The PDK used here is IHP SG13G2 with a modified .lib file: the timing, capacitance and power values were changed, while the .lef, .gds and wire RC files are unchanged. All results below are for the modified .lib, and differ from what the original PDK gives.

===== src/rtl/dm_store_buffer_if.sv =====
`default_nettype none
// ============================================================================
//  Module      : dm_store_buffer_if
//  Description : Bundle of CPU-side request/response and DM-side strobe/data
//                signals for the posted-write store buffer.
//                slave  : the store buffer (takes requests, drives the DM port)
//                master : the CPU memory stage plus the data memory model
//  Revision    : 1.0  initial release
// ============================================================================
interface dm_store_buffer_if #(
    parameter int ADDR_W = 15,
    parameter int DATA_W = 32
);
    logic              cpu_DM_read;
    logic              cpu_DM_write;
    logic [ADDR_W-1:0] cpu_addr;
    logic [DATA_W-1:0] cpu_wdata;
    logic [DATA_W-1:0] cpu_rdata;
    logic              stall;
    logic              DM_read;
    logic              DM_write;
    logic [ADDR_W-1:0] DM_addr;
    logic [DATA_W-1:0] DM_in;
    logic [DATA_W-1:0] DM_out;
    logic              empty;

    modport slave (
        input  cpu_DM_read, cpu_DM_write, cpu_addr, cpu_wdata, DM_out,
        output cpu_rdata, stall, DM_read, DM_write, DM_addr, DM_in, empty
    );

    modport master (
        output cpu_DM_read, cpu_DM_write, cpu_addr, cpu_wdata, DM_out,
        input  cpu_rdata, stall, DM_read, DM_write, DM_addr, DM_in, empty
    );
endinterface
`default_nettype wire


===== src/rtl/dm_store_buffer.sv =====
`default_nettype none
// ============================================================================
//  Module      : dm_store_buffer
//  Description : Posted-write buffer between the CPU memory stage and the data
//                memory. Stores are queued in a DEPTH-entry FIFO and drained
//                when no load owns the DM port; loads go straight to DM with
//                forwarding from the youngest matching queued store.
//  Ports       : clk, rst (synchronous, active-high)
//                bus (slave): cpu_DM_read/cpu_DM_write/cpu_addr/cpu_wdata in,
//                cpu_rdata/stall out; DM_read/DM_write/DM_addr/DM_in out,
//                DM_out in; empty out.
//  Revision    : 1.0  initial release
// ============================================================================
module dm_store_buffer #(
    parameter int ADDR_W = 15,
    parameter int DATA_W = 32,
    parameter int DEPTH  = 4
) (
    input  wire logic          clk,
    input  wire logic          rst,
    dm_store_buffer_if.slave   bus
);
    localparam int PTR_W = $clog2(DEPTH);
    localparam int CNT_W = $clog2(DEPTH + 1);

    logic [ADDR_W-1:0] entry_addr [DEPTH];
    logic [DATA_W-1:0] entry_data [DEPTH];
    logic [PTR_W-1:0]  head;
    logic [PTR_W-1:0]  tail;
    logic [CNT_W-1:0]  count;
    logic              fwd_hit;
    logic [DATA_W-1:0] fwd_data;
    logic              load_pending;  // previous cycle accepted a load
    logic [DATA_W-1:0] rdata_hold;    // last load result, held between loads

    logic              full;
    logic              both_req;
    logic              load_acc;
    logic              store_acc;
    logic              drain;
    logic              match_hit;
    logic [DATA_W-1:0] match_data;
    logic [DATA_W-1:0] rdata_now;

    assign full      = (count == CNT_W'(DEPTH));
    assign both_req  = bus.cpu_DM_read && bus.cpu_DM_write;
    assign load_acc  = !rst && bus.cpu_DM_read  && !bus.cpu_DM_write && !full;
    assign store_acc = !rst && bus.cpu_DM_write && !bus.cpu_DM_read  && !full;
    // The drain takes the port whenever an accepted load does not; when the
    // buffer is full it wins unconditionally (the load is stalled instead).
    assign drain     = !rst && (count != '0) && (full || !load_acc);

    assign bus.stall    = !rst && (both_req ||
                          ((bus.cpu_DM_read || bus.cpu_DM_write) && full));
    assign bus.DM_read  = load_acc;
    assign bus.DM_write = drain;
    assign bus.DM_addr  = load_acc ? bus.cpu_addr :
                          drain    ? entry_addr[head] : '0;
    assign bus.DM_in    = drain    ? entry_data[head] : '0;
    assign bus.empty    = rst || (count == '0);

    // Load data: in the cycle after acceptance pick forward vs DM, afterwards
    // replay the captured value until the next load completes.
    assign rdata_now     = load_pending ? (fwd_hit ? fwd_data : bus.DM_out)
                                        : rdata_hold;
    assign bus.cpu_rdata = rst ? '0 : rdata_now;

    // Walk valid entries oldest to youngest so the last match wins.
    always_comb begin
        match_hit  = 1'b0;
        match_data = '0;
        for (int i = 0; i < DEPTH; i++) begin
            if ((CNT_W'(i) < count) &&
                (entry_addr[head + PTR_W'(i)] == bus.cpu_addr)) begin
                match_hit  = 1'b1;
                match_data = entry_data[head + PTR_W'(i)];
            end
        end
    end

    // Entry storage needs no reset: only entries inside [head, head+count)
    // are ever observed.
    always_ff @(posedge clk) begin
        if (store_acc) begin
            entry_addr[tail] <= bus.cpu_addr;
            entry_data[tail] <= bus.cpu_wdata;
        end
    end

    always_ff @(posedge clk) begin
        if (rst) begin
            head         <= '0;
            tail         <= '0;
            count        <= '0;
            fwd_hit      <= 1'b0;
            fwd_data     <= '0;
            load_pending <= 1'b0;
            rdata_hold   <= '0;
        end else begin
            if (store_acc) begin
                tail <= tail + PTR_W'(1);
            end
            if (drain) begin
                head <= head + PTR_W'(1);
            end
            count        <= count + CNT_W'(store_acc) - CNT_W'(drain);
            load_pending <= load_acc;
            if (load_acc) begin
                fwd_hit <= match_hit;
                if (match_hit) begin
                    fwd_data <= match_data;
                end
            end
            if (load_pending) begin
                rdata_hold <= rdata_now;
            end
        end
    end
endmodule
`default_nettype wire


===== src/flat_wrapper.sv =====
// flat-port wrapper written by rule: the top's interface ports become plain ports
module dm_store_buffer_flat 
#(
    parameter int ADDR_W = 15,
    parameter int DATA_W = 32,
    parameter int DEPTH  = 4
)
  (clk, rst, bus_cpu_DM_read, bus_cpu_DM_write, bus_cpu_addr, bus_cpu_wdata, bus_DM_out, bus_cpu_rdata, bus_stall, bus_DM_read, bus_DM_write, bus_DM_addr, bus_DM_in, bus_empty);
  dm_store_buffer_if #(.ADDR_W(ADDR_W), .DATA_W(DATA_W)) bus_i ();
  input  wire logic clk;
  input  wire logic rst;
  input wire logic [$bits(bus_i.cpu_DM_read)-1:0] bus_cpu_DM_read;
  input wire logic [$bits(bus_i.cpu_DM_write)-1:0] bus_cpu_DM_write;
  input wire logic [$bits(bus_i.cpu_addr)-1:0] bus_cpu_addr;
  input wire logic [$bits(bus_i.cpu_wdata)-1:0] bus_cpu_wdata;
  input wire logic [$bits(bus_i.DM_out)-1:0] bus_DM_out;
  output wire logic [$bits(bus_i.cpu_rdata)-1:0] bus_cpu_rdata;
  output wire logic [$bits(bus_i.stall)-1:0] bus_stall;
  output wire logic [$bits(bus_i.DM_read)-1:0] bus_DM_read;
  output wire logic [$bits(bus_i.DM_write)-1:0] bus_DM_write;
  output wire logic [$bits(bus_i.DM_addr)-1:0] bus_DM_addr;
  output wire logic [$bits(bus_i.DM_in)-1:0] bus_DM_in;
  output wire logic [$bits(bus_i.empty)-1:0] bus_empty;
  assign bus_i.cpu_DM_read = bus_cpu_DM_read;
  assign bus_i.cpu_DM_write = bus_cpu_DM_write;
  assign bus_i.cpu_addr = bus_cpu_addr;
  assign bus_i.cpu_wdata = bus_cpu_wdata;
  assign bus_i.DM_out = bus_DM_out;
  assign bus_cpu_rdata = bus_i.cpu_rdata;
  assign bus_stall = bus_i.stall;
  assign bus_DM_read = bus_i.DM_read;
  assign bus_DM_write = bus_i.DM_write;
  assign bus_DM_addr = bus_i.DM_addr;
  assign bus_DM_in = bus_i.DM_in;
  assign bus_empty = bus_i.empty;
  dm_store_buffer #(.ADDR_W(ADDR_W), .DATA_W(DATA_W), .DEPTH(DEPTH)) u_core (.clk(clk), .rst(rst), .bus(bus_i));
endmodule

===== config.mk =====
export PLATFORM = ihp-sg13g2
export DESIGN_NAME = dm_store_buffer_flat
export DESIGN_NICKNAME = d
export VERILOG_FILES = /design/src/rtl/dm_store_buffer_if.sv /design/src/rtl/dm_store_buffer.sv /design/src/flat_wrapper.sv
export SDC_FILE = /design/constraint.sdc
export NUM_CORES = 1
export LEC_CHECK = 0
export BUFFER_PORTS_ARGS = -buffer_cell sg13g2_buf_4
export CORE_MARGIN = 25
export CORE_UTILIZATION = 45
export DETAILED_ROUTE_END_ITERATION = 12
export LIB_FILES = /design/modified/sg13g2_stdcell_typ_1p20V_25C.lib
export PLACE_DENSITY_LB_ADDON = 0.25
export SYNTH_ARGS = -nofsm -noshare
export SYNTH_HDL_FRONTEND = slang
export SYNTH_SLANG_ARGS = --single-unit

===== constraint.sdc =====
create_clock -name clk -period 1.5 [get_ports clk]
set_clock_uncertainty 0.2 [all_clocks]
set_input_delay 0.225 -clock clk [delete_from_list [all_inputs] [get_ports clk]]
set_output_delay 0.225 -clock clk [all_outputs]
set_load 0.02 [all_outputs]

===== ihp-sg13g2_excerpts/config.mk =====
# Some lines of ihp-sg13g2/config.mk
# A value set with ?= is a default, which the design's own settings replace.
export DONT_USE_CELLS += \
sg13g2_lgcp_1 \
sg13g2_sighold \
sg13g2_slgcp_1 \
sg13g2_dfrbp_2
export IO_PLACER_V ?= Metal2
export IO_PLACER_H ?= Metal3
export CORE_MARGIN ?= 17.5
export PLACE_DENSITY ?= 0.65
export MIN_ROUTING_LAYER    ?= Metal2
export MAX_ROUTING_LAYER    ?= Metal5

===== ihp-sg13g2_excerpts/tech.lef =====
# Some lines of ihp-sg13g2/lef/sg13g2_tech.lef
LAYER Metal2
  TYPE ROUTING ;
  DIRECTION VERTICAL ;
  PITCH 0.48 ;
  WIDTH 0.20 ;
END Metal2
LAYER Metal3
  TYPE ROUTING ;
  DIRECTION HORIZONTAL ;
  PITCH 0.42 ;
  WIDTH 0.20 ;
END Metal3
LAYER Metal4
  TYPE ROUTING ;
  DIRECTION VERTICAL ;
  PITCH 0.48 ;
  WIDTH 0.20 ;
END Metal4
LAYER Metal5
  TYPE ROUTING ;
  DIRECTION HORIZONTAL ;
  PITCH 0.42 ;
  WIDTH 0.20 ;
END Metal5
# Some lines of ihp-sg13g2/lef/sg13g2_stdcell.lef
SITE CoreSite
  CLASS CORE ;
  SIZE 0.48 BY 3.78 ;
END CoreSite

===== ihp-sg13g2_excerpts/setRC.tcl =====
# Some lines of ihp-sg13g2/setRC.tcl
# kohm/um and pF/um, for estimates until the routed wires are extracted.
set_layer_rc -layer Metal2 -resistance 2.53519E-03 -capacitance 1.69121E-04
set_layer_rc -layer Metal3 -resistance 1.54329E-03 -capacitance 1.82832E-04
set_layer_rc -layer Metal4 -resistance 6.31424E-04 -capacitance 1.66454E-04
set_layer_rc -layer Metal5 -resistance 6.84051E-04 -capacitance 8.57431E-05
set_wire_rc -signal -resistance 2.07259E-03 -capacitance 1.73072E-04
set_wire_rc -clock -resistance 2.48603E-03 -capacitance 1.44812E-04

===== ihp-sg13g2_excerpts/modified/cells.lib =====
/* modified .lib: these are not the original PDK's values */
/* Excerpt of the modified library that the flow read. Cells: for some kinds of gate, the type with
   the most instances after synthesis of the first run. Some cells of the worst setup path after
   synthesis of the first run are included. Delay tables are given for some arcs of that path, cut
   to the rows and columns near its slews and loads. Where several tables fit an arc's edges, the
   slowest sets its delay; tables that set no delay on this path are left out. Further tables are
   examples, with their first few index points only. Other cells, attributes and tables are omitted.
   */
/* /design/modified/sg13g2_stdcell_typ_1p20V_25C.lib (modified) */
library (sg13g2_stdcell_typ_1p20V_25C) {
  delay_model : table_lookup;
  capacitive_load_unit (1,pf);
  leakage_power_unit : "1pW";
  time_unit : "1ns";
  voltage_unit : "1V";
  nom_voltage : 1.2;
  power_lut_template (POWER_7x7ds1) {
    variable_1 : input_transition_time;
    variable_2 : total_output_net_capacitance;
  }
  lu_table_template (TIMING_DELAY_7x7ds1) {
    variable_1 : input_net_transition;
    variable_2 : total_output_net_capacitance;
  }
  power_lut_template (passive_POWER_7x1ds1) {
    variable_1 : input_transition_time;
  }
  cell (sg13g2_a221oi_1) {
    area : 14.5152;
    cell_leakage_power : 102.606;
    pin (Y) {
      direction : "output";
      function : "!((A1*A2)+(B1*B2)+C1)";
      timing () {
        related_pin : "C1";
        timing_sense : negative_unate;
        timing_type : combinational;
        when : "(!A1 * !A2 * B1 * !B2)";
        cell_rise (TIMING_DELAY_7x7ds1) {
          index_1 ("0.0186, 0.0966");
          index_2 ("0.001, 0.0234, 0.039");
          values ( \
            "0.04806, 0.180029, 0.269941", \
            "0.0704944, 0.205542, 0.295847" \
          );
        }
      }
    }
    pin (A1) {
      direction : "input";
      capacitance : 0.0033522;
      rise_capacitance : 0.00332361;
      fall_capacitance : 0.00338079;
    }
    pin (A2) {
      direction : "input";
      capacitance : 0.00339279;
      rise_capacitance : 0.00344736;
      fall_capacitance : 0.00333823;
    }
    pin (B1) {
      direction : "input";
      capacitance : 0.00330472;
      rise_capacitance : 0.00329532;
      fall_capacitance : 0.00331412;
    }
    pin (B2) {
      direction : "input";
      capacitance : 0.00341327;
      rise_capacitance : 0.00348633;
      fall_capacitance : 0.00334021;
    }
    pin (C1) {
      direction : "input";
      capacitance : 0.00322717;
      rise_capacitance : 0.00331471;
      fall_capacitance : 0.00313963;
    }
  }
  cell (sg13g2_and2_1) {
    area : 9.072;
    cell_leakage_power : 154.123;
    pin (X) {
      direction : "output";
      function : "(A*B)";
      timing () {
        related_pin : "A";
        timing_sense : positive_unate;
        timing_type : combinational;
        cell_rise (TIMING_DELAY_7x7ds1) {
          index_1 ("0.0186, 0.0966, 0.174");
          index_2 ("0.001, 0.0234, 0.039");
          values ( \
            "0.0662975, 0.135082, 0.178785", \
            "0.0984872, 0.168245, 0.211872", \
            "0.119611, 0.190195, 0.234048" \
          );
        }
      }
    }
    pin (A) {
      direction : "input";
      capacitance : 0.00261884;
      rise_capacitance : 0.0026207;
      fall_capacitance : 0.00261696;
    }
    pin (B) {
      direction : "input";
      capacitance : 0.0026122;
      rise_capacitance : 0.00266718;
      fall_capacitance : 0.00255722;
    }
  }
  cell (sg13g2_buf_2) {
    area : 9.072;
    cell_leakage_power : 110.742;
    pin (X) {
      direction : "output";
      function : "A";
    }
    pin (A) {
      direction : "input";
      capacitance : 0.00332646;
      rise_capacitance : 0.00338201;
      fall_capacitance : 0.00327091;
    }
  }
  cell (sg13g2_buf_4) {
    area : 14.5152;
    pin (X) {
      direction : "output";
      function : "A";
      timing () {
        related_pin : "A";
        timing_sense : positive_unate;
        timing_type : combinational;
        cell_rise (TIMING_DELAY_7x7ds1) {
          index_1 ("0.0966, 0.174");
          index_2 ("0.001, 0.0936");
          values ( \
            "0.111436, 0.18746", \
            "0.140648, 0.219121" \
          );
        }
      }
    }
    pin (A) {
      direction : "input";
      capacitance : 0.00470173;
      rise_capacitance : 0.00490118;
      fall_capacitance : 0.00450229;
    }
  }
  cell (sg13g2_dfrbpq_1) {
    area : 48.9888;
    cell_leakage_power : 673.881;
    pin (Q) {
      direction : "output";
      function : "IQ";
      timing () {
        related_pin : "CLK";
        timing_sense : non_unate;
        timing_type : rising_edge;
        cell_rise (TIMING_DELAY_7x7ds1) {
          index_1 ("0.0186, 0.0966");
          index_2 ("0.001, 0.0234, 0.039");
          values ( \
            "0.0859716, 0.121856, 0.14568", \
            "0.106636, 0.142836, 0.166724" \
          );
        }
      }
    }
    pin (CLK) {
      direction : "input";
      capacitance : 0.00360058;
      rise_capacitance : 0.00386016;
      fall_capacitance : 0.00329775;
      internal_power () {
        rise_power (passive_POWER_7x1ds1) {
          index_1 ("0.0186, 0.0966");
          values ( \
            "0.0138085, 0.0133256" \
          );
        }
      }
    }
    pin (D) {
      direction : "input";
      capacitance : 0.00184551;
      rise_capacitance : 0.00183239;
      fall_capacitance : 0.00185864;
    }
    pin (RESET_B) {
      direction : "input";
      capacitance : 0.00661266;
      rise_capacitance : 0.00662557;
      fall_capacitance : 0.00660189;
    }
    ff (IQ,IQN) {
      clear : "RESET_B'";
      clocked_on : "CLK";
      next_state : "D";
    }
  }
  cell (sg13g2_inv_1) {
    area : 5.4432;
    cell_leakage_power : 66.7834;
    pin (Y) {
      direction : "output";
      function : "!(A)";
      timing () {
        related_pin : "A";
        timing_sense : negative_unate;
        timing_type : combinational;
        cell_rise (TIMING_DELAY_7x7ds1) {
          index_1 ("0.0186, 0.0966");
          index_2 ("0.001, 0.0234");
          values ( \
            "0.0150122, 0.0619747", \
            "0.0290784, 0.0929867" \
          );
        }
      }
    }
    pin (A) {
      direction : "input";
      capacitance : 0.00335492;
      rise_capacitance : 0.00341546;
      fall_capacitance : 0.00329438;
    }
  }
  cell (sg13g2_mux2_1) {
    area : 18.144;
    cell_leakage_power : 211.852;
    pin (X) {
      direction : "output";
      function : "(!S*A0)+(S*A1)";
      timing () {
        related_pin : "A1";
        timing_sense : positive_unate;
        timing_type : combinational;
        cell_fall (TIMING_DELAY_7x7ds1) {
          index_1 ("0.0186, 0.0966, 0.174");
          index_2 ("0.001, 0.0234, 0.039");
          values ( \
            "0.0649856, 0.115085, 0.140221", \
            "0.0862123, 0.136973, 0.16224", \
            "0.102308, 0.154493, 0.179944" \
          );
        }
      }
      internal_power () {
        related_pin : "S";
        rise_power (POWER_7x7ds1) {
          index_1 ("0.0186, 0.0966");
          index_2 ("0.001, 0.0234, 0.039");
          values ( \
            "0.00825986, 0.00860621, 0.00863123", \
            "0.00817674, 0.00850552, 0.00855867" \
          );
        }
      }
    }
    pin (A0) {
      direction : "input";
      capacitance : 0.00239127;
      rise_capacitance : 0.00242779;
      fall_capacitance : 0.00235475;
    }
    pin (A1) {
      direction : "input";
      capacitance : 0.00248076;
      rise_capacitance : 0.00251713;
      fall_capacitance : 0.0024444;
    }
    pin (S) {
      direction : "input";
      capacitance : 0.00434327;
      rise_capacitance : 0.00438307;
      fall_capacitance : 0.00430347;
    }
  }
  cell (sg13g2_nand2_1) {
    area : 7.2576;
    cell_leakage_power : 62.5591;
    pin (Y) {
      direction : "output";
      function : "!(A*B)";
      internal_power () {
        related_pin : "B";
        rise_power (POWER_7x7ds1) {
          index_1 ("0.0186, 0.0966, 0.174");
          index_2 ("0.001, 0.0234");
          values ( \
            "0.00239769, 0.00257904", \
            "0.00221017, 0.00241171", \
            "0.00235317, 0.00233591" \
          );
        }
      }
    }
    pin (A) {
      direction : "input";
      capacitance : 0.00297251;
      rise_capacitance : 0.00301547;
      fall_capacitance : 0.00292955;
    }
    pin (B) {
      direction : "input";
      capacitance : 0.00306746;
      rise_capacitance : 0.00318891;
      fall_capacitance : 0.00294601;
    }
  }
  cell (sg13g2_nand4_1) {
    area : 10.8864;
    pin (Y) {
      direction : "output";
      function : "!(A*B*C*D)";
      timing () {
        related_pin : "A";
        timing_sense : negative_unate;
        timing_type : combinational;
        cell_fall (TIMING_DELAY_7x7ds1) {
          index_1 ("0.0186, 0.0966");
          index_2 ("0.001, 0.0234");
          values ( \
            "0.0479994, 0.198416", \
            "0.0699584, 0.226381" \
          );
        }
      }
    }
    pin (A) {
      direction : "input";
      capacitance : 0.00295716;
      rise_capacitance : 0.00298954;
      fall_capacitance : 0.00292477;
    }
    pin (B) {
      direction : "input";
      capacitance : 0.00310065;
      rise_capacitance : 0.00320019;
      fall_capacitance : 0.0030011;
    }
    pin (C) {
      direction : "input";
      capacitance : 0.00311994;
      rise_capacitance : 0.00323257;
      fall_capacitance : 0.00300731;
    }
    pin (D) {
      direction : "input";
      capacitance : 0.00308932;
      rise_capacitance : 0.00321491;
      fall_capacitance : 0.00296374;
    }
  }
  cell (sg13g2_nor2_1) {
    area : 7.2576;
    cell_leakage_power : 58.0465;
    pin (Y) {
      direction : "output";
      function : "!(A+B)";
    }
    pin (A) {
      direction : "input";
      capacitance : 0.00258458;
      rise_capacitance : 0.00256035;
      fall_capacitance : 0.0026088;
    }
    pin (B) {
      direction : "input";
      capacitance : 0.0024812;
      rise_capacitance : 0.00254385;
      fall_capacitance : 0.00241854;
    }
  }
  cell (sg13g2_nor4_2) {
    area : 21.7728;
    pin (Y) {
      direction : "output";
      function : "!(A+B+C+D)";
      timing () {
        related_pin : "C";
        timing_sense : negative_unate;
        timing_type : combinational;
        cell_rise (TIMING_DELAY_7x7ds1) {
          index_1 ("0.0186, 0.0966");
          index_2 ("0.001, 0.0468");
          values ( \
            "0.0942343, 0.377501", \
            "0.11862, 0.404408" \
          );
        }
      }
    }
    pin (A) {
      direction : "input";
      capacitance : 0.00489505;
      rise_capacitance : 0.0048385;
      fall_capacitance : 0.00495159;
    }
    pin (B) {
      direction : "input";
      capacitance : 0.00485959;
      rise_capacitance : 0.00484484;
      fall_capacitance : 0.00487432;
    }
    pin (C) {
      direction : "input";
      capacitance : 0.00482125;
      rise_capacitance : 0.00484513;
      fall_capacitance : 0.00479737;
    }
    pin (D) {
      direction : "input";
      capacitance : 0.00470387;
      rise_capacitance : 0.00486088;
      fall_capacitance : 0.00454687;
    }
  }
  cell (sg13g2_o21ai_1) {
    area : 9.072;
    cell_leakage_power : 98.7792;
    pin (Y) {
      direction : "output";
      function : "!((A1+A2)*B1)";
      timing () {
        related_pin : "A1";
        timing_sense : negative_unate;
        timing_type : combinational;
        cell_rise (TIMING_DELAY_7x7ds1) {
          index_1 ("0.0186, 0.0966");
          index_2 ("0.001, 0.0234");
          values ( \
            "0.0561469, 0.187847", \
            "0.0800926, 0.215067" \
          );
        }
      }
    }
    pin (A1) {
      direction : "input";
      capacitance : 0.0030344;
      rise_capacitance : 0.00311776;
      fall_capacitance : 0.00295103;
    }
    pin (A2) {
      direction : "input";
      capacitance : 0.00300654;
      rise_capacitance : 0.00317479;
      fall_capacitance : 0.00283829;
    }
    pin (B1) {
      direction : "input";
      capacitance : 0.00288867;
      rise_capacitance : 0.00296966;
      fall_capacitance : 0.00280768;
    }
  }
  cell (sg13g2_or2_1) {
    area : 9.072;
    cell_leakage_power : 72.3838;
    pin (X) {
      direction : "output";
      function : "(A+B)";
      timing () {
        related_pin : "A";
        timing_sense : positive_unate;
        timing_type : combinational;
        cell_rise (TIMING_DELAY_7x7ds1) {
          index_1 ("0.0186, 0.0966");
          index_2 ("0.001, 0.0234, 0.039");
          values ( \
            "0.0394567, 0.0856387, 0.116042", \
            "0.0654713, 0.11202, 0.14246" \
          );
        }
      }
    }
    pin (A) {
      direction : "input";
      capacitance : 0.00214781;
      rise_capacitance : 0.00213959;
      fall_capacitance : 0.00215603;
    }
    pin (B) {
      direction : "input";
      capacitance : 0.00199849;
      rise_capacitance : 0.0020436;
      fall_capacitance : 0.00195338;
    }
  }
  cell (sg13g2_tiehi) {
    area : 7.2576;
    cell_leakage_power : 55.1628;
    pin (L_HI) {
      direction : "output";
      function : "1";
    }
  }
  cell (sg13g2_xnor2_1) {
    area : 14.5152;
    cell_leakage_power : 196.715;
    pin (Y) {
      direction : "output";
      function : "!(A^B)";
      timing () {
        related_pin : "B";
        timing_sense : non_unate;
        timing_type : combinational;
        cell_rise (TIMING_DELAY_7x7ds1) {
          index_1 ("0.0186, 0.0966, 0.174");
          index_2 ("0.001, 0.0234, 0.039");
          values ( \
            "0.0315838, 0.120741, 0.181056", \
            "0.0505442, 0.144869, 0.205379", \
            "0.0624354, 0.167833, 0.228992" \
          );
        }
      }
    }
    pin (A) {
      direction : "input";
      capacitance : 0.00567801;
      rise_capacitance : 0.00571153;
      fall_capacitance : 0.00564449;
    }
    pin (B) {
      direction : "input";
      capacitance : 0.00513919;
      rise_capacitance : 0.00516071;
      fall_capacitance : 0.00511768;
    }
  }
}

Results with the modified .lib:
Word level (Yosys, flattened, before mapping)
Memory sizes are Yosys's and may differ from the RTL's. A register that Yosys moved wholly into a read port is not among the register bits.
Cells that the tools add are included.
{"block": "totals", "reg_bits": 73, "output_inout_bits": 83, "wordCells": 71, "in_bits": 83, "mem_bits_rw": 188, "rom_bits": 0, "latchBits": 0, "memories": 2}
{"block": "classes", "div_mod_pow": 0, "addsub": 6, "n_lt_le_gt_ge": 4, "n_reduce_logical": 27, "n_bitwise": 0, "eq_ne": 5, "n_shift": 0, "mul": 0, "mux": 20}
{"memory": "u_core.entry_data", "words": 4, "width": 32, "rd": 4, "rd_clocked_by_memory_dff": 1, "wr": 1, "line": "dm_store_buffer.sv:27", "text": "logic [DATA_W-1:0] entry_data [DEPTH];"}
{"memory": "u_core.entry_addr", "words": 4, "width": 15, "rd": 4, "rd_clocked_by_memory_dff": 1, "wr": 1, "line": "dm_store_buffer.sv:26", "text": "logic [ADDR_W-1:0] entry_addr [DEPTH];"}
{"cell": "2-to-1 mux 32 bit", "count": 8}
{"cell": "== test 15 bit", "count": 4}
{"cell": "2-to-1 mux 15 bit", "count": 2}
{"cell": "logical AND 1 bit", "count": 15}
{"cell": "2-to-1 mux 2 bit", "count": 4}
{"cell": "< comparator 1 x 3 -> 1 bit, first input constant", "count": 2}
{"cell": "< comparator 2 x 3 -> 1 bit, first input constant", "count": 2}
{"cell": "2-to-1 mux 1 bit", "count": 6}
{"cell": "logical NOT 1 bit", "count": 5}
{"cell": "adder 2 x 1 -> 2 bit, second input constant", "count": 2}
{"cell": "adder 2 bit, second input constant", "count": 2}
{"cell": "logical OR 1 bit", "count": 4}
{"cell": "adder 3 x 1 -> 3 bit", "count": 1}
{"cell": "== test 3 bit, second input constant", "count": 1}
{"cell": "logical NOT 3 bit", "count": 1}
{"cell": "nonzero test 3 bit", "count": 1}
{"cell": "subtractor 3 x 1 -> 3 bit", "count": 1}
{"cell": "AND reduction 2 bit", "count": 1}

Longest topological paths before layout
Gate-level depths: netlist of the first run.
{"block": "logic_depth", "word_depth": 9, "ltp_mapped": 14, "ltp_nobuf": 9}

Worst setup path before layout of the first run
Ideal clock, no wire load.
{"block": "synth_timing", "path_type": "register to register", "start": "register u_core.head[0]", "end": "register u_core.fwd_data[10]", "required_time_ns": 1.235, "path_buffers": 6, "period_less_slack_ns": 1.604, "stages_incl_launch_ff": 15, "setup_slack_ns": -0.104, "arrival_time_ns": 1.338, "setup_ns": 0.065, "cell_sequence": "dfrbpq_1 -> buf_8 -> buf_16 -> buf_16 -> mux4_1 -> xnor2_1 -> nand4_1 -> nor4_2 -> buf_4 -> nand4_1 -> buf_4 -> buf_8 -> a221oi_1 -> a221oi_1 -> mux2_1"}
{"block": "synth_via", "elab_chain_cells": 8, "word_cells_on_any_way": 18, "cone_classes": "3 x add/sub; 3 x eq/ne; 6 x mux; 4 x reduce/logical; 2 x memory"}
{"item": "start: declaration", "line": "dm_store_buffer.sv:28", "text": "logic [PTR_W-1:0] head;"}
{"item": "start signal: assignment", "line": "dm_store_buffer.sv:104", "text": "head <= head + PTR_W'(1);"}
{"item": "adder 2 x 1 -> 2 bit", "line": "dm_store_buffer.sv:74, dm_store_buffer.sv:76"}
{"item": "memory read (4 x 15 bit)"}
{"item": "== test 15 bit", "line": "dm_store_buffer.sv:74", "text": "(entry_addr[head + PTR_W'(i)] == bus.cpu_addr)) begin"}
{"item": "logical AND 1 bit", "line": "dm_store_buffer.sv:73", "text": "if ((CNT_W'(i) < count) &&"}
{"item": "2-to-1 mux 1 bit (3 in series)", "line": "dm_store_buffer.sv:73"}
{"item": "AND reduction 2 bit (no line)"}
{"item": "end signal: assignment", "line": "dm_store_buffer.sv:111", "text": "fwd_data <= match_data;"}
{"item": "end: declaration", "line": "dm_store_buffer.sv:32", "text": "logic [DATA_W-1:0] fwd_data;"}
Several ways; a longest one is shown, not always the timed one.
A chain may end at the register's enable or synchronous reset.

Worst setup path after layout of the first run
{"block": "layout_timing", "start": "register u_core.head[0]", "end": "register u_core.fwd_data[17]"}
The elaborated chain is that of the path after synthesis.

Use of the excerpt's cells after synthesis of the first run
{"lib_cell": "mux2_1", "count": 271, "total_area_um2": 4917.0}
{"lib_cell": "dfrbpq_1", "count": 263, "total_area_um2": 12884.1}
{"lib_cell": "nand2_1", "count": 220, "total_area_um2": 1596.7}
{"lib_cell": "o21ai_1", "count": 169, "total_area_um2": 1533.2}
{"lib_cell": "a221oi_1", "count": 98, "total_area_um2": 1422.5}
{"lib_cell": "buf_2", "count": 93, "total_area_um2": 843.7}
{"lib_cell": "nor2_1", "count": 87, "total_area_um2": 631.4}
{"lib_cell": "xnor2_1", "count": 64, "total_area_um2": 929.0}
{"lib_cell": "nand4_1", "count": 49, "total_area_um2": 533.4}
{"lib_cell": "and2_1", "count": 37, "total_area_um2": 335.7}
{"lib_cell": "buf_4", "count": 29, "total_area_um2": 420.9}
{"lib_cell": "inv_1", "count": 21, "total_area_um2": 114.3}
{"lib_cell": "or2_1", "count": 15, "total_area_um2": 136.1}
{"lib_cell": "nor4_2", "count": 2, "total_area_um2": 43.5}
{"lib_cell": "tiehi", "count": 1, "total_area_um2": 7.3}
{"lib_cell": "other types (21)", "count": 545, "total_area_um2": 6957.7}
{"lib_cell": "total", "count": 1964, "total_area_um2": 33306.4}

Slew, load and delay along the worst setup path after synthesis of the first run
Ideal clock, no wire load.
{"block": "synth_launch", "path_type": "register to register", "launch_clk_at_ns": 0.0000}
{"lib_cell": "dfrbpq_1", "arc": "CLK->Q", "edges": "rise->rise", "in_slew_ns": 0.0000, "load_pF": 0.0111, "arc_delay_ns": 0.0971, "t_out_ns": 0.0971}
{"lib_cell": "buf_8", "arc": "A->X", "edges": "rise->rise", "in_slew_ns": 0.0307, "load_pF": 0.0552, "arc_delay_ns": 0.0822, "t_out_ns": 0.1793}
{"lib_cell": "buf_16", "arc": "A->X", "edges": "rise->rise", "in_slew_ns": 0.0406, "load_pF": 0.0804, "arc_delay_ns": 0.0816, "t_out_ns": 0.2608}
{"lib_cell": "buf_16", "arc": "A->X", "edges": "rise->rise", "in_slew_ns": 0.0343, "load_pF": 0.0683, "arc_delay_ns": 0.0761, "t_out_ns": 0.3370}
{"lib_cell": "mux4_1", "arc": "S0->X", "edges": "rise->fall", "in_slew_ns": 0.0311, "load_pF": 0.0051, "arc_delay_ns": 0.1448, "t_out_ns": 0.4817}
{"lib_cell": "xnor2_1", "arc": "B->Y", "edges": "fall->rise", "in_slew_ns": 0.0302, "load_pF": 0.0030, "arc_delay_ns": 0.0424, "t_out_ns": 0.5241}
{"lib_cell": "nand4_1", "arc": "A->Y", "edges": "rise->fall", "in_slew_ns": 0.0391, "load_pF": 0.0048, "arc_delay_ns": 0.0795, "t_out_ns": 0.6036}
{"lib_cell": "nor4_2", "arc": "C->Y", "edges": "fall->rise", "in_slew_ns": 0.0781, "load_pF": 0.0049, "arc_delay_ns": 0.1371, "t_out_ns": 0.7408}
{"lib_cell": "buf_4", "arc": "A->X", "edges": "rise->rise", "in_slew_ns": 0.1117, "load_pF": 0.0233, "arc_delay_ns": 0.1355, "t_out_ns": 0.8763}
{"lib_cell": "nand4_1", "arc": "A->Y", "edges": "rise->fall", "in_slew_ns": 0.0434, "load_pF": 0.0045, "arc_delay_ns": 0.0788, "t_out_ns": 0.9551}
{"lib_cell": "buf_4", "arc": "A->X", "edges": "fall->fall", "in_slew_ns": 0.0780, "load_pF": 0.0384, "arc_delay_ns": 0.1160, "t_out_ns": 1.0711}
{"lib_cell": "buf_8", "arc": "A->X", "edges": "fall->fall", "in_slew_ns": 0.0446, "load_pF": 0.0314, "arc_delay_ns": 0.0853, "t_out_ns": 1.1564}
{"lib_cell": "a221oi_1", "arc": "C1->Y", "edges": "fall->rise", "in_slew_ns": 0.0278, "load_pF": 0.0033, "arc_delay_ns": 0.0644, "t_out_ns": 1.2208}
{"lib_cell": "a221oi_1", "arc": "C1->Y", "edges": "rise->fall", "in_slew_ns": 0.0891, "load_pF": 0.0024, "arc_delay_ns": 0.0414, "t_out_ns": 1.2622}
{"lib_cell": "mux2_1", "arc": "A1->X", "edges": "fall->fall", "in_slew_ns": 0.0528, "load_pF": 0.0019, "arc_delay_ns": 0.0762, "t_out_ns": 1.3384}
{"block": "synth_capture", "arrival_time_ns": 1.3384, "required_time_ns": 1.2349, "setup_slack_ns": -0.1036}

Results with the modified .lib:
==> reports/results.tsv, run 1 <==
metric	value	unit
PortBufs	165	
IO Count	166	
CP required	1.58	ns
family with the most delay on the worst path	buffers and inverters	
Via Count	17900	
Min-Delay Path Class	register to register	
count of cell types in the netlist	36	
ratio of cells with drive above 1 in the final layout	0.186	
clock-pin slew on the worst setup and hold paths	0.03	ns
CTS H-tree lvls	3	
initial antenna violation count	0	
CTS Sinks	263	
Reg2Reg Depth	13	
Worst EP arrival	1.97	ns
final WL	88.4	mm
GRT Max-Usage Layer	Metal2	
crit-path cells	buf_2 -> mux4_1 -> xnor2_1 -> nand4_1 -> nor4_2 -> buf_8 -> buf_8 -> nand3_1 -> buf_8 -> buf_2 -> nand4_1 -> a221oi_1 -> mux2_1	
Mapped Cells	1964	
vias in the first global route	18400	
simple-gate share of the synthesized area	0.197	
clock buffer depth	3	
Final WS setup	-0.390	ns
Final #Nets	3033	
Starting Density	0.458	
mux share of post-synthesis cell area	0.211	
Fmax	529	MHz
synth-to-layout area growth	42.2	%
Worst Setup Path Type	register to register	
Mean Syn Cell Area	17.0	um2
final hold vios	11	
FF-to-FF setup slack	-0.39	ns
total gr overflow	0	
Main synth FF type	dfrbpq_1	
Die ar.	104000	um2
HPWL Detailed	67.4	mm
CP Max Fanout	6	
Compound-Gate Fraction of Synth Area	0.106	
Worst-Margin Slew	0.249	ns
Yosys top cell by area	dfrbpq_1	
Wirelength per Cell	29.9	um
Fin Hold WS	-0.00311	ns
Post-synth top cells	mux2_1, dfrbpq_1, nand2_1	
ant diodes	0	
most used cell, CP	buf_8	
Critical path buffers and inverters	5	
Slew Limit Fails	0	
die width	322	um
Final ANT Viol Nets	0	
Tapcells	0	
die height	322	um
Leak	1820	nW
Pre-Repair DR Iteration Count	5	
Vias/cell	6.07	
min cycle time layout	1.89	ns
pins over their fanout limit	0	
final setup vio count	83	
GRT Util Overall	0.107	
RSZ-0062 raised after global routing	true	
Metal3 Track Usage GR	0.186	
later-pin clock latency in the skew report	0.35	ns
Placement Rows	71	
gpl congestion	0.542	
DRC violations left	0	
Metal4 usage	0.00345	
post-synthesis register bit count	263	
worst rel slew slack	0.901	
sequential area share after synthesis	0.387	
failing checks	negative hold slack, negative setup slack	
status	finished, violations left	
main combinational cell family by area after synthesis	multiplexers	
Initial DRC Count	998	
post-synth top area share	0.387	
Core Box Area	72800	um2
first-pass GRT wire length	131	mm
Synth area leaders	dfrbpq_1, mux2_1, mux4_1	
largest net degree at the start of global routing	9	
xor/xnor share of the synthesized area	0.0283	
Setup crit start kind	register	
CP max stage delay	0.24	ns
PwrDens	482	nW/um2
count of max-cap constraint violations	0	
Ys Warns	1	
setup tns final	-26.48	ns
Slowest-stage cell, CP	nor4_2	
grt Metal2 use	0.246	
Worst Setup End Kind	register	
most frequent cell after synthesis	mux2_1	
maximum vdd drop	13900	uV
TritonCTS clock tree	built	
number of stages on the worst setup path	13	
TritonCTS buffer count	42	
clock root buffer	buf_8	
final worst-path cycle share	1.26	
Worst Hold Depth	1	
Cell Area, Synth	33300	um2
==> cell families (layout without fill, tap and decap cells) <==
kind of cell	after synthesis	count (layout)
AOI/OAI and AO/OA	327	327
xor gates and xnor gates	65	65
buffers and inverters	236	966
DFF	263	263
muxes	326	326
other	1	263
and+or+nand+nor	746	746
==> power by group <==
part,total [mW],internal [mW],switching (mW)
clock network,5.73,3.05,2.68
logic,3.72,1.92,1.80
registers,13.4,13.0,0.436
total,22.8,17.9,4.91
==> cell usage in the layout (no fill, tap or decap), types with 102 or more instances in the layout <==
cell type        n
mux2_1         270
buf_8          151
nand2_1        212
nand3_1        116
o21ai_1        169
nand2b_1       102
buf_4          154
dfrbpq_1       257
buf_1          364
dlygate4sd3_1  117
tiehi          263
==> final cells by class <==
class / instances / area (um2)
clock buffers: 49 / 2030
clock inverters: 1 / 5.44
fillers: 3450 / 25400
inverters: 24 / 140
multi-input cells: 1464 / 18300
flip-flops and latches: 263 / 12900
tie cells: 263 / 1910
repair buffers: 892 / 12100
==> layer usage <==
layer   wire [um]  vias to the layer above
Metal5         72                        -
Metal4       3550                       14
Metal3      41400                      547
Metal2      43300                     8350
Metal1          -                     9035
==> state kept, by name, indices dropped and copies added (netlist names), named ones only <==
| name | cells |
|---|---|
| u_core.fwd_hit | 1 |
| u_core.fwd_data | 32 |
| u_core.rdata_hold | 32 |
| u_core.tail | 2 |
| u_core.load_pending | 1 |
| u_core.head | 2 |
| u_core.entry_data | 128 |
| u_core.entry_addr | 60 |
| u_core.count | 3 |
==> worst paths after layout <==
path,from,end
hold / removal,u_core.entry_data[3][11]$_DFFE_PP_,u_core.entry_data[3][11]$_DFFE_PP_
setup / recovery,u_core.head[0]$_SDFFE_PP0P_,u_core.fwd_data[17]$_SDFFE_PP0P_
setup reg to reg,u_core.head[0]$_SDFFE_PP0P_,u_core.fwd_data[17]$_SDFFE_PP0P_
hold reg to reg,u_core.entry_data[3][11]$_DFFE_PP_,u_core.entry_data[3][11]$_DFFE_PP_
==> metrics by stage <==
| stage | util | cells | worst slack (ns) | total power [mW] | cell area (um2) |
|---|---|---|---|---|---|
| after detailed placement | 0.557 | 2725 | -0.634 | 16.7 | 40500 |
| final | 0.651 | 2956 | -0.390 | 22.8 | 47400 |
| after global placement | 0.557 | 2722 | -0.442 | 16.6 | 40500 |
| after global routing | 0.651 | 2956 | -0.510 | 23.5 | 47400 |
| after CTS | 0.632 | 2925 | -0.386 | 22.7 | 46000 |
| after floorplan | - | 2226 | -0.104 | 15.4 | 35300 |
==> repair_timing <==
| item | in CTS | in global routing |
|---|---|---|
| hold buffers | 118 | 0 |
| pin swaps | 38 | 45 |
| setup endpoints to repair | 129 | 292 |
| gates resized for setup | 181 | 166 |
| setup buffers | 35 | 41 |
| endpoints found under the hold margin | 198 | 0 |
| gates cloned | 0 | 0 |
Note: power is estimated with default switching activity, not from simulation.
==> run 2: changes to the inputs <==
--- a/config.mk
+++ b/config.mk
@@ -8,2 +8,3 @@
 export BUFFER_PORTS_ARGS = -buffer_cell sg13g2_buf_4
+export CORE_ASPECT_RATIO = 1.75
 export CORE_MARGIN = 25
@@ -13,2 +14,3 @@
 export PLACE_DENSITY_LB_ADDON = 0.25
+export REMOVE_ABC_BUFFERS = 1
 export SYNTH_ARGS = -nofsm -noshare
--- a/constraint.sdc
+++ b/constraint.sdc
@@ -4,2 +4,2 @@
 set_output_delay 0.225 -clock clk [all_outputs]
-set_load 0.02 [all_outputs]
+set_load 0.05 [all_outputs]
Results with the modified .lib:
==> run 2 against run 1 <==
The run still ends with negative hold slack, negative setup slack unresolved. Combinational power about the same. Flip-flop and latch count unchanged. Cell count shrank 2.9%. Global-route usage is 0.31 points higher. Largest power group unchanged.
==> reports/results.tsv, run 2 (synthesis gave the netlist of run 1 again) <==
metric	value	unit	change
Core Box Area	72800	um2	about the same
ant diodes	0		unchanged
Worst-Margin Slew	0.334	ns	was 0.249 ns
pins over their fanout limit	0		unchanged
final WL	88.5	mm	was 88.4 mm
Min-Delay Path Class	register to register		unchanged
failing checks	negative hold slack, negative setup slack		unchanged
Final WS setup	-0.402	ns	was -0.390 ns
DRC violations left	0		unchanged
max reg flops	128		unchanged
DP Area	40700	um2	was 40500 um2
Worst Setup End Kind	register		unchanged
vias in the first global route	17700		was 18400
PwrDens	504	nW/um2	was 482 nW/um2
later-pin clock latency in the skew report	0.30	ns	was 0.35 ns
Pre-Repair DR Iteration Count	4		was 5
Tapcells	0		unchanged
clock root buffer	buf_16		was buf_8
RSZ-0062 raised after global routing	true		unchanged
Worst Setup Path Type	register to register		unchanged
first-pass GRT wire length	132	mm	was 131 mm
min cycle time layout	1.90	ns	was 1.89 ns
# fillers	3621		was 3450
gpl congestion	0.531		was 0.542
Placement Rows	94		was 71
final hold vios	17		was 11
die height	410	um	was 322 um
clock-pin slew on the worst setup and hold paths	0.03	ns	about the same
Worst EP arrival	1.93	ns	was 1.97 ns
post-route Metal2 wirelength	47.2	mm	was 43.3 mm
TritonCTS clock tree	built		unchanged
final core utilization	0.633		was 0.651
Initial DRC Count	1206		was 998
CP Max Fanout	8		was 6
Slew Limit Fails	0		unchanged
CP required	1.53	ns	was 1.58 ns
Setup crit start kind	register		unchanged
Final ANT Viol Nets	0		unchanged
IO Count	166		unchanged
Fmax	526	MHz	was 529 MHz
Post-Layout Cell Count	2870		was 2956
status	finished, violations left		unchanged
CTS Sinks	263		unchanged
Fin Hold WS	-0.00321	ns	was -0.00311 ns
Final #Nets	2947		was 3033
Via Count	18100		was 17900
WL Metal4	7.44	mm	was 3.55 mm
worst rel slew slack	0.867		was 0.901
Wirelength per Cell	30.8	um	was 29.9 um
total gr overflow	0		unchanged
most common cell after layout, fill and taps aside	buf_1		unchanged
Leak	1860	nW	was 1820 nW
TritonCTS buffer count	42		unchanged
final setup vio count	83		unchanged
fin area	46100	um2	was 47400 um2
synth-to-layout area growth	38.5	%	was 42.2%
final worst-path cycle share	1.27		was 1.26
most frequent cells in the layout	buf_1, mux2_1, tiehi		unchanged
die width	256	um	was 322 um
ratio of cells with drive above 1 in the final layout	0.178		was 0.186
Top reg by flops	u_core.entry_data		unchanged
maximum vdd drop	10600	uV	was 13900 uV
Starting Density	0.457		was 0.458
largest net degree at the start of global routing	9		unchanged
CTS H-tree lvls	3		unchanged
count of max-cap constraint violations	0		unchanged
clock buffer depth	3		unchanged
Die ar.	105000	um2	was 104000 um2
initial antenna violation count	0		unchanged
PortBufs	165		unchanged
HPWL Detailed	69.5	mm	was 67.4 mm
GRT Util Overall	0.110		was 0.107
Vias/cell	6.30		was 6.07
Detail Route Metal3 WL	33.8	mm	was 41.4 mm
dpl cells	2683		was 2725
biggest regs	u_core.entry_data: 128 flops, u_core.entry_addr: 60 flops		unchanged
-- run 2: cell types whose count changed in the layout (fill, tap and decap cells not counted), sizes merged --
cell         delta
dlygate4sd3     -7
dlygate4sd1     -1
buf            -78
-- run 2: repair_timing --
item	4_1_cts	5_1_grt
endpoints found under the setup margin	116	118
setup buffers	26	16
endpoints found under the hold margin	184	0
hold buffers	110	0
pin swaps	15	11
gates resized for setup	150	63
-- run 2: worst paths after layout --
kind	depth (start not counted)	endpoint	from	slack [ns]
hold / removal	2	u_core.entry_addr[1][14]$_DFFE_PP_	u_core.entry_addr[1][14]$_DFFE_PP_	-0.003
setup reg to reg	11	u_core.fwd_data[19]$_SDFFE_PP0P_	u_core.head[0]$_SDFFE_PP0P_	-0.40
hold reg to reg	2	u_core.entry_addr[1][14]$_DFFE_PP_	u_core.entry_addr[1][14]$_DFFE_PP_	-0.003
setup / recovery	11	u_core.fwd_data[19]$_SDFFE_PP0P_	u_core.head[0]$_SDFFE_PP0P_	-0.40
-- run 2: layer usage --
metal   share of wire  global-route usage  vias to the layer above
Metal4          0.084              0.0102                        0
Metal3           0.38               0.149                      831
Metal1              -                   -                     8895
Metal2           0.53               0.300                     8346
Metal5              0                   0                        -
-- run 2: final cells by class --
class,count,area [um2],area share
Clock inverter,1,5.44,0.000118
Inverter,24,138,0.00299
Timing Repair Buffer,806,10700,0.232
Tie cell,263,1910,0.0414
Clock buffer,49,2220,0.0482
Sequential cell,263,12900,0.280
Multi-Input combinational cell,1464,18200,0.396
-- run 2: per-stage QoR --
stage	power, mW	hold WS (ns)	setup TNS [ns]	setup slack (ns)
after global placement	16.7	-0.0196	-23.01	-0.450
after global routing	23.9	0.00350	-34.97	-0.487
after floorplan	15.5	-0.0331	-233.87	-3.04
after CTS	23.2	0.00000433	-24.16	-0.362
final	23.2	-0.00321	-25.14	-0.402
after detailed placement	16.8	-0.0152	-24.33	-0.482
-- run 2: report_power, final --
| part | total, mW | internal, mW | switching (mW) |
|---|---|---|---|
| combinational | 3.69 | 1.83 | 1.86 |
| sequential | 13.4 | 13.0 | 0.451 |
| clock | 6.14 | 3.38 | 2.76 |
| total | 23.2 | 18.2 | 5.07 |
-- run 2: worst max-delay path, cell delays in order (launching register included) --
cell and delay [ns]:
dfrbpq_2 0.16, buf_1 0.17, mux4_1 0.18, xnor2_1 0.07, nand4_1 0.14, nor4_2 0.21, buf_2 0.16, a22oi_1 0.09
a21oi_2 0.14, buf_8 0.12, buf_16 0.07, mux2_1 0.10
==> run 3: changes to the inputs <==
CORE_UTILIZATION = 55   (was 45)
Results with the modified .lib:
==> run 3 against run 2 <==
The flow still finishes with violations (negative hold slack, negative setup slack). First-iteration DRC count grew 62%. Power grew 1.1%. Sequential share of layout area shrank 0.84 points. Register-to-register slack lost 0.08 ns. Critical endpoint is now u_core.fwd_data[25]$_SDFFE_PP0P_. Critical path depth grew 2. Critical path type unchanged. Flip-flop and latch count is the same.
==> reports/results.tsv, run 3 (synthesis gave the netlist of run 1 again) <==
metric	value	unit	change
status	finished, violations left		unchanged
failing checks	negative hold slack, negative setup slack		unchanged
Placement Rows	85		was 94
final core utilization	0.798		was 0.633
PortBufs	165		unchanged
Worst EP arrival	2.01	ns	was 1.93 ns
worst rel slew slack	0.894		was 0.867
Starting Density	0.559		was 0.457
final hold vios	4		was 17
ratio of cells with drive above 1 in the final layout	0.180		was 0.178
CP required	1.53	ns	about the same
Via Count	19400		was 18100
DP Area	40500	um2	was 40700 um2
vias in the first global route	17900		was 17700
Gate power share	0.166		was 0.159
TritonCTS clock tree	built		unchanged
Place WS	-0.678	ns	was -0.482 ns
largest net degree at the start of global routing	9		unchanged
GRT Util Overall	0.133		was 0.110
PwrDens	495	nW/um2	was 504 nW/um2
total gr overflow	0		unchanged
biggest regs	u_core.entry_data: 128 flops, u_core.entry_addr: 60 flops		unchanged
die width	236	um	was 256 um
Detail Route Metal3 WL	34.2	mm	was 33.8 mm
Int Power	18.3	mW	was 18.2 mW
RSZ-0062 raised after global routing	true		unchanged
most frequent cells in the layout	buf_1, mux2_1, tiehi		unchanged
fin area	47500	um2	was 46100 um2
Tapcells	0		unchanged
synth-to-layout area growth	42.7	%	was 38.5%
clock root buffer	buf_16		unchanged
TritonCTS buffer count	42		unchanged
pins over their fanout limit	0		unchanged
Worst-Margin Slew	0.265	ns	was 0.334 ns
later-pin clock latency in the skew report	0.29	ns	was 0.30 ns
Worst Setup Path Type	register to register		unchanged
count of max-cap constraint violations	0		unchanged
final worst-path cycle share	1.32		was 1.27
WL Metal4	10.9	mm	was 7.44 mm
Core Box Area	59500	um2	was 72800 um2
DRC violations left	0		unchanged
# fillers	2103		was 3621
IO Count	166		unchanged
Slew Limit Fails	0		unchanged
Die ar.	88600	um2	was 105000 um2
max reg flops	128		unchanged
Initial DRC Count	1956		was 1206
maximum vdd drop	12900	uV	was 10600 uV
initial antenna violation count	0		unchanged
Final #Nets	2985		was 2947
Seq pwr share	0.572		was 0.577
final WL	95.6	mm	was 88.5 mm
Min-Delay Path Class	register to register		unchanged
ant diodes	0		unchanged
Worst Setup End Kind	register		unchanged
Post-Layout Cell Count	2908		was 2870
Fmax	505	MHz	was 526 MHz
clock buffer depth	3		unchanged
die height	376	um	was 410 um
Clock power frac	0.262		was 0.264
post-route Metal2 wirelength	50.4	mm	was 47.2 mm
Sw Pwr	5.23	mW	was 5.07 mW
clock-pin slew on the worst setup and hold paths	0.03	ns	about the same
min cycle time layout	1.98	ns	was 1.90 ns
Top reg by flops	u_core.entry_data		unchanged
dpl cells	2679		was 2683
Vias/cell	6.68		was 6.30
Pre-Repair DR Iteration Count	5		was 4
CTS Sinks	263		unchanged
Final WS setup	-0.479	ns	was -0.402 ns
most common cell after layout, fill and taps aside	buf_1		unchanged
Leak	1080	nW	was 1860 nW
Setup crit start kind	register		unchanged
CTS H-tree lvls	3		unchanged
Final ANT Viol Nets	0		unchanged
CP Max Fanout	6		was 8
gpl congestion	0.565		was 0.531
Fin Hold WS	-0.00274	ns	was -0.00321 ns
final setup vio count	90		was 83
Wirelength per Cell	32.9	um	was 30.8 um
first-pass GRT wire length	136	mm	was 132 mm
HPWL Detailed	67.5	mm	was 69.5 mm
Switching Fraction	0.223		was 0.218
run 3: cell count changes in the layout (fill, tap and decap cells not counted), sizes merged:
cell         previous run  this run
dlygate4sd2             0         1
buf                   745       763
dlygate4sd3           110       129
run 3: layer usage:
| layer | part of all wire | vias up | track usage |
|---|---|---|---|
| Metal3 | 0.36 | 1313 | 0.172 |
| Metal1 | - | 8956 | - |
| Metal4 | 0.11 | 15 | 0.0173 |
| Metal5 | 0.00075 | - | 0 |
| Metal2 | 0.53 | 9150 | 0.364 |
run 3: path summary, 6_finish.rpt:
kind / depth (start not counted) / end / slack, ns / from
worst max register to register: 13 / u_core.fwd_data[25]$_SDFFE_PP0P_ / -0.48 / u_core.head[0]$_SDFFE_PP0P_
worst max-delay path: 13 / u_core.fwd_data[25]$_SDFFE_PP0P_ / -0.48 / u_core.head[0]$_SDFFE_PP0P_
worst min-delay path: 2 / u_core.entry_addr[1][5]$_DFFE_PP_ / -0.003 / u_core.entry_addr[1][5]$_DFFE_PP_
worst min register to register: 2 / u_core.entry_addr[1][5]$_DFFE_PP_ / -0.003 / u_core.entry_addr[1][5]$_DFFE_PP_
run 3: worst max-delay path, stage by stage, from the launching register on:
cell      delay, ns
dfrbpq_2       0.16
mux4_1         0.17
xnor2_1        0.13
nand4_1        0.18
nor4_2         0.25
buf_2          0.15
buf_8          0.08
nand3_1        0.10
buf_2          0.12
buf_8          0.10
buf_8          0.08
nand4_1        0.05
a221oi_1       0.06
mux2_1         0.08
run 3: power by group through the flow:
| stage | clock [mW] | combinational (mW) | sequential [mW] |
|---|---|---|---|
| floorplan | 0 | 2.13 | 13.4 |
| global placement | 0 | 3.17 | 13.5 |
| detailed placement | 0 | 3.25 | 13.5 |
| CTS | 6.12 | 3.63 | 13.4 |
| global route | 6.42 | 4.17 | 13.5 |
| finish | 6.16 | 3.91 | 13.4 |
run 3: per-stage QoR:
stage,power [mW],setup TNS [ns]
6_report,23.5,-32.08
5_1_grt,24.1,-40.26
4_1_cts,23.1,-28.23
3_5_place_dp,16.7,-29.62
3_3_place_gp,16.6,-23.23
2_1_floorplan,15.5,-233.87
run 3: area by class of cell:
cell class / instances / area (um2) / area share
sequential: 263 / 12900 / 0.271
tie: 263 / 1910 / 0.0402
inverter: 24 / 143 / 0.00302
clock inverter: 1 / 5.44 / 0.000115
clock buffer: 49 / 2220 / 0.0468
multi-input combinational: 1464 / 18300 / 0.384
timing repair buffer: 844 / 12100 / 0.255
run 3: repair_timing:
action | in CTS | in global routing
hold endpoints to repair | 189 | 0
gates resized for setup | 155 | 154
pin swaps | 47 | 66
endpoints found under the setup margin | 142 | 188
gates cloned | 0 | 0
setup buffers | 15 | 42
hold buffers | 130 | 0
